[config.mk]
export PLATFORM = ihp-sg13g2
export DESIGN_NAME = nic_tx
export DESIGN_NICKNAME = d
export VERILOG_FILES = /design/src/rtl/nic_tx.sv
export SDC_FILE = /design/constraint.sdc
export NUM_CORES = 1
export LEC_CHECK = 0
export BUFFER_PORTS_ARGS = -buffer_cell sg13g2_buf_2
export CORE_ASPECT_RATIO = 1.75
export CORE_MARGIN = 20
export CORE_UTILIZATION = 53
export DETAILED_ROUTE_END_ITERATION = 7
export GPL_ROUTABILITY_DRIVEN = 0
export PLACE_DENSITY = 0.86
export SKIP_LAST_GASP = 1
export SLEW_MARGIN = 40
export SYNTH_ARGS = -nofsm -noshare
export SYNTH_HDL_FRONTEND = slang
export SYNTH_SLANG_ARGS = --single-unit
[constraint.sdc]
create_clock -name clk -period 2.1 [get_ports clk]
set_input_delay 0.42 -clock clk [delete_from_list [all_inputs] [get_ports clk]]
set_output_delay 0.42 -clock clk [all_outputs]
set_load 0.01 [all_outputs]
[src/rtl/nic_tx.sv]
// nic_tx: network-interface transmitter. Takes packet descriptors and payload words
// from the local core, then drives head/body/tail flits into the router's local input
// port. Each packet picks a VC round-robin among the router's ready VCs and keeps it
// until the tail.
// Optional feature: define NIC_TX_STATS_EN to add the pkt_cnt output. It counts
// completed packets and wraps at 16 bits.
// The flit layout macros below fall back to a default layout when no global
// definitions exist: a 32-bit flit with TYPE[31:29], VCH[28], DST[27:24] and 2 VCs.

`ifndef DATAW
`define DATAW 31
`endif
`ifndef VCH
`define VCH 1
`endif
`ifndef VCHW
`define VCHW 0
`endif
`ifndef TYPE_MSB
`define TYPE_MSB 31
`endif
`ifndef TYPE_LSB
`define TYPE_LSB 29
`endif
`ifndef VCH_MSB
`define VCH_MSB 28
`endif
`ifndef VCH_LSB
`define VCH_LSB 28
`endif
`ifndef DST_MSB
`define DST_MSB 27
`endif
`ifndef DST_LSB
`define DST_LSB 24
`endif
`ifndef TYPE_HEAD
`define TYPE_HEAD 3'b001
`endif
`ifndef TYPE_BODY
`define TYPE_BODY 3'b010
`endif
`ifndef TYPE_TAIL
`define TYPE_TAIL 3'b011
`endif
`ifndef TYPE_HEADTAIL
`define TYPE_HEADTAIL 3'b100
`endif

module nic_tx #(
   parameter int unsigned ROUTERID = 0,
   parameter int unsigned LENW     = 3
) (
   input  logic                         clk,
   input  logic                         rst_,
   input  logic                         pkt_valid,
   input  logic [`DST_MSB-`DST_LSB:0]   pkt_dst,
   input  logic [LENW:0]                pkt_len,
   output logic                         pkt_ack,
   input  logic [`DATAW:0]              pay_data,
   input  logic                         pay_valid,
   output logic                         pay_ready,
   output logic [`DATAW:0]              odata,
   output logic                         ovalid,
   output logic [`VCHW:0]               ovch,
   input  logic [`VCH:0]                irdy,
`ifdef NIC_TX_STATS_EN
   output logic [15:0]                  pkt_cnt,
`endif
   output logic                         busy
);

   localparam int NumVc = `VCH + 1;
   localparam logic [LENW:0] LenOne = (LENW + 1)'(1);

   typedef enum logic [0:0] {StIdle, StSend} state_e;

   state_e                       state_q, state_d;
   logic [`VCHW:0]               vc_q, vc_d;
   logic [`VCHW:0]               rr_q, rr_d;
   logic [LENW:0]                len_q, len_d;
   logic [LENW:0]                cnt_q, cnt_d;
   logic [`DST_MSB-`DST_LSB:0]   dst_q, dst_d;
   logic                         ack_d;
   logic                         pick_ok;
   logic [`VCHW:0]               pick_vc;
   logic                         xfer;
   logic                         first;
   logic                         last;
   logic [`TYPE_MSB-`TYPE_LSB:0] ftype;
   logic [`DATAW:0]              flit;

   // Round-robin VC pick: first ready VC after the last-used one. Scanning from the
   // farthest candidate down lets the nearest ready candidate win.
   always_comb begin
      int             cand;
      logic [`VCHW:0] c;
      pick_ok = 1'b0;
      pick_vc = rr_q;
      for (int k = NumVc; k >= 1; k--) begin
         cand = (int'(rr_q) + k) % NumVc;
         c    = cand[`VCHW:0];
         if (irdy[c]) begin
            pick_ok = 1'b1;
            pick_vc = c;
         end
      end
   end

   // Handshake decode; pay_ready depends only on the router side and the held VC.
   always_comb begin
      busy      = (state_q == StSend);
      pay_ready = busy && irdy[vc_q];
      xfer      = pay_ready && pay_valid;
      first     = (cnt_q == '0);
      last      = (cnt_q == len_q - LenOne);
   end

   // Next-state: descriptor acceptance in idle, flit counting in send.
   always_comb begin
      state_d = state_q;
      vc_d    = vc_q;
      rr_d    = rr_q;
      len_d   = len_q;
      dst_d   = dst_q;
      cnt_d   = cnt_q;
      ack_d   = 1'b0;
      unique case (state_q)
         StIdle: begin
            if (pkt_valid && pick_ok) begin
               vc_d    = pick_vc;
               rr_d    = pick_vc;
               len_d   = (pkt_len == '0) ? LenOne : pkt_len;
               dst_d   = pkt_dst;
               cnt_d   = '0;
               ack_d   = 1'b1;
               state_d = StSend;
            end
         end
         StSend: begin
            if (xfer) begin
               cnt_d = cnt_q + LenOne;
               if (last) state_d = StIdle;
            end
         end
         default: state_d = StIdle;
      endcase
   end

   // Flit assembly: the TYPE field is always overwritten, and routing fields only on the head.
   always_comb begin
      if (len_q == LenOne) ftype = `TYPE_HEADTAIL;
      else if (first)      ftype = `TYPE_HEAD;
      else if (last)       ftype = `TYPE_TAIL;
      else                 ftype = `TYPE_BODY;
      flit = pay_data;
      flit[`TYPE_MSB:`TYPE_LSB] = ftype;
      if (first) begin
         flit[`DST_MSB:`DST_LSB] = dst_q;
         flit[`VCH_MSB:`VCH_LSB] = vc_q;
      end
   end

   // Control state registers.
   always_ff @(posedge clk or posedge rst_) begin
      if (rst_) begin
         state_q <= StIdle;
         vc_q    <= '0;
         rr_q    <= (`VCHW + 1)'(1);
         len_q   <= LenOne;
         cnt_q   <= '0;
         dst_q   <= '0;
         pkt_ack <= 1'b0;
      end else begin
         state_q <= state_d;
         vc_q    <= vc_d;
         rr_q    <= rr_d;
         len_q   <= len_d;
         cnt_q   <= cnt_d;
         dst_q   <= dst_d;
         pkt_ack <= ack_d;
      end
   end

   // Registered router-side outputs; odata reads as zero whenever no flit is presented.
   always_ff @(posedge clk or posedge rst_) begin
      if (rst_) begin
         odata  <= '0;
         ovalid <= 1'b0;
         ovch   <= '0;
      end else begin
         ovalid <= xfer;
         odata  <= xfer ? flit : '0;
         if (xfer) ovch <= vc_q;
      end
   end

`ifdef NIC_TX_STATS_EN
   // Completed-packet counter; the natural 16-bit wrap is intended.
   always_ff @(posedge clk or posedge rst_) begin
      if (rst_) pkt_cnt <= '0;
      else if (xfer && last) pkt_cnt <= pkt_cnt + 16'd1;
   end
`endif

endmodule
==> results by group <==
Drt
  – Drt pass-1 iters: 4
  – WL final: roughly 7.1 mm
  – Metal3 wire length: 2.78 mm
  – Remaining DRCs: 0
  – Initial DRC Count: 78
  – Routed WL per cell: 26.0 um
  – Via density: between 5 and 6
  – Vias: 1489
  – Metal4 routed WL: roughly 60 um
  – Post-route ant nets: 0
  – Metal2 Wirelength: 4.21 mm

Synthesis
  – Main combinational cell family by area after synthesis: simple AND/OR/NAND/NOR gates
  – Mean Syn Cell Area: 21.8 sq um
  – Most common flop cell mapped by yosys: dfrbpq_1
  – Simple-gate share of the synthesized area: 0.175
  – Post-synthesis sequential area ratio: 0.668
  – Yosys warnings: 1
  – Share of the synthesized area in the top cell type: 0.668
  – List of most frequent post-synthesis cells: dfrbpq_1, and2_1, nand2_1
  – Post-synth top area cell: dfrbpq_1
  – Synthesized area: 3670 sq um
  – Syn nets: 214
  – Synth top area cells: dfrbpq_1, and2_1, mux2_1
  – Compound-Gate Fraction of Synth Area: 0.0544
  – Synth cell types: 28
  – Most common cell in the synthesized netlist: dfrbpq_1
  – XOR/XNOR Fraction of Synth Area: 0.0119
  – Synthesized instance count: approximately 170
  – Yosys reg bits: 50
  – Proportion of synthesized area in mux cells: 0.0445

Pwr
  – Worst vdd ir: 5710 uV
  – Pwr Density: 577 nW/um^2
  – Pleak: 158 nW

Cells and area
  – Share of post-route cells with drive strength above 1: 0.347
  – Final Cell Area: 4550 sq um
  – Layout fillers: 302
  – Nets: 313
  – Inserted Diodes: 0
  – Syn-to-layout area delta: 24.1%

Setup path
  – Startpoint Class: flip-flop
  – CP peak stage delay: 0.24 ns
  – CP arrival: between 1 and 1.5 ns
  – CP max-delay cell: nand3_1
  – Crit-path max FO: 7
  – CP cell instances: mux2_1 -> nand3_1 -> inv_8 -> buf_1 -> nor2_2 -> or4_1 -> nand3_1
  – Critical Path RT: roughly 2.2 ns
  – CP endpoint kind: flip-flop
  – Crit-path leading delay family: simple AND/OR/NAND/NOR gates
  – Bufs and invs on worst path: 2
  – Cell mode on critical path: nand3_1
  – WS Path Type: flip-flop to flip-flop

Clocking
  – H-tree level count: 3
  – Max clock buf depth: 2
  – Insertion delay to the later sink of the worst-skew pair: 0.23 ns
  – Cts bufs inserted: 9
  – Root Buffer: buf_4
  – Setup Fix Bufs, Post-CTS: 0
  – Clk slew on worst S/H paths: 0.05 ns
  – Clock sinks: 50
  – Post-CTS Resized: 0
  – CTS tree: done
  – Hold-fix buffers, CTS: 0

Floorplan
  – Well Taps: 0
  – Initial Util: 0.555
  – DIE HEIGHT: 150 um
  – CORE AREA: 6600 sq um
  – Boundary Pins: 83
  – Full die area: 15400 sq um
  – Die X-Extent: 103 um
  – Row count: 28

Status
  – Status: finished, final reports clean

Timing
  – RSZ-0062 raised after global routing: false
  – Fin Setup TNS: 0 ns
  – Worst clock skew: 0.00464 ns
  – Fin crit share: 0.623
  – Slew margin rel.: 0.885
  – Final setup fails: 0
  – Max Freq: 0.764 GHz
  – Fin. Hold Viols: 0
  – Max Slew Vio Count: 0
  – Crit path time final: 1.31 ns
  – Worst Tran Pin Value: a little under 0.3 ns
  – Pins over their fanout limit: 0

Placement
  – Placed Instance Area: 4390 sq um
  – I/O Buffers: 79
  – HPWL Detailed: ~5.7 mm

Worst hold path
  – HP Class: flip-flop to flip-flop

GRT
  – Initial antenna violation count: 0
  – Global-route usage over all layers: 0.0648
  – Vias in the first global route: 1439
  – Overflow after GRT: 0
  – Maximum number of pins on one net before global-route repair: 9
  – First-pass GRT wire length: 10.3 mm

Job
  – Max-cap violations: 0
-- metal layers --
layer,vias to the layer above,GRT usage,part of all wire
Metal4,0,0,0.0085
Metal1,797,-,-
Metal2,673,0.191,0.60
Metal3,19,0.0843,0.39
Metal5,-,0,0
-- worst min-delay path: cells and delay by family, from the launching register on --
family / cells / cell delay, ns
flip-flops: 1 / 0.18
AND/OR/NAND/NOR: 1 / 0.03
AO/OA/AOI/OAI: 1 / 0.05
-- flip-flops by register name (all words and copies together) (netlist names) --
| name | flops |
|---|---|
| busy | 1 |
| rr_q | 1 |
| ovalid | 1 |
| cnt_q | 4 |
| vc_q | 1 |
| ovch | 1 |
| len_q | 4 |
| dst_q | 4 |
| odata | 32 |
| pkt_ack | 1 |
-- placed cells by master, fill, tap and decap left out --
cell type | Yosys | routed
buf_4 | 1 | 9
inv_4 | 1 | 1
nor2_2 | 1 | 1
nor3_1 | 3 | 3
a21o_1 | 1 | 1
and2_1 | 28 | 28
inv_1 | 6 | 12
nand2b_2 | 1 | 1
nor4_2 | 1 | 1
nor4_1 | 2 | 2
xnor2_1 | 3 | 3
mux2_1 | 9 | 9
o21ai_1 | 5 | 5
nor2b_1 | 1 | 1
or4_1 | 2 | 2
nand2b_1 | 3 | 3
nor2_1 | 3 | 3
buf_2 | 2 | 79
dfrbpq_1 | 50 | 50
a21oi_1 | 14 | 14
a221oi_1 | 1 | 1
buf_1 | 1 | 16
inv_8 | 1 | 1
nor2b_2 | 1 | 1
nand3_1 | 7 | 7
nand4_1 | 1 | 1
nand2_1 | 16 | 16
-- through the flow --
| stage | setup slack, ns | util | total power, W | std cells | hold WS [ns] |
|---|---|---|---|---|---|
| final | 0.791 | 0.690 | 0.00263 | 271 | 0.301 |
| after global routing | 0.726 | 0.690 | 0.00274 | 271 | 0.313 |
| after CTS | 0.793 | 0.690 | 0.00264 | 271 | 0.306 |
| after detailed placement | 0.579 | 0.665 | 0.00228 | 256 | 0.291 |
| after global placement | 0.609 | 0.665 | 0.00225 | 256 | 0.282 |
| after floorplan | 0.598 | - | 0.00210 | 168 | 0.270 |
-- power by group --
part	internal (W)	switching (W)
registers	0.00161	0.000110
logic	0.000275	0.000270
clock network	0.000166	0.000201
total	0.00205	0.000580
-- cell families (layout without fill, tap and decap cells) --
| group | count (synthesis) | count (layout) |
|---|---|---|
| AO/OA/AOI/OAI | 21 | 21 |
| multiplexers | 9 | 9 |
| AND/OR/NAND/NOR | 70 | 70 |
| buffers and inverters | 15 | 118 |
| XOR/XNOR | 3 | 3 |
| flip-flops | 50 | 50 |
-- cell type report --
type | count | area [sq um] | share of cell area
flip-flops and latches | 50 | 2450 | 0.538
repair buffers | 95 | 833 | 0.183
inverters | 8 | 61.7 | 0.0135
multi-input cells | 103 | 1050 | 0.230
clock inverters | 6 | 32.7 | 0.00717
clock buffers | 9 | 131 | 0.0287
-- worst paths after layout --
path                           from   endpoint  slack [ns]  cells after the start
setup / recovery               vc_q   cnt_q[3]        0.79                      7
hold / removal             dst_q[1]  odata[25]        0.30                      2
setup reg to reg               vc_q   cnt_q[3]        0.79                      7
hold reg to reg            dst_q[1]  odata[25]        0.30                      2
max in group asynchronous      rst_   odata[0]        1.13                      4
min in group asynchronous      rst_  odata[26]        0.51                      2
Power figures use the tool's default switching activity.
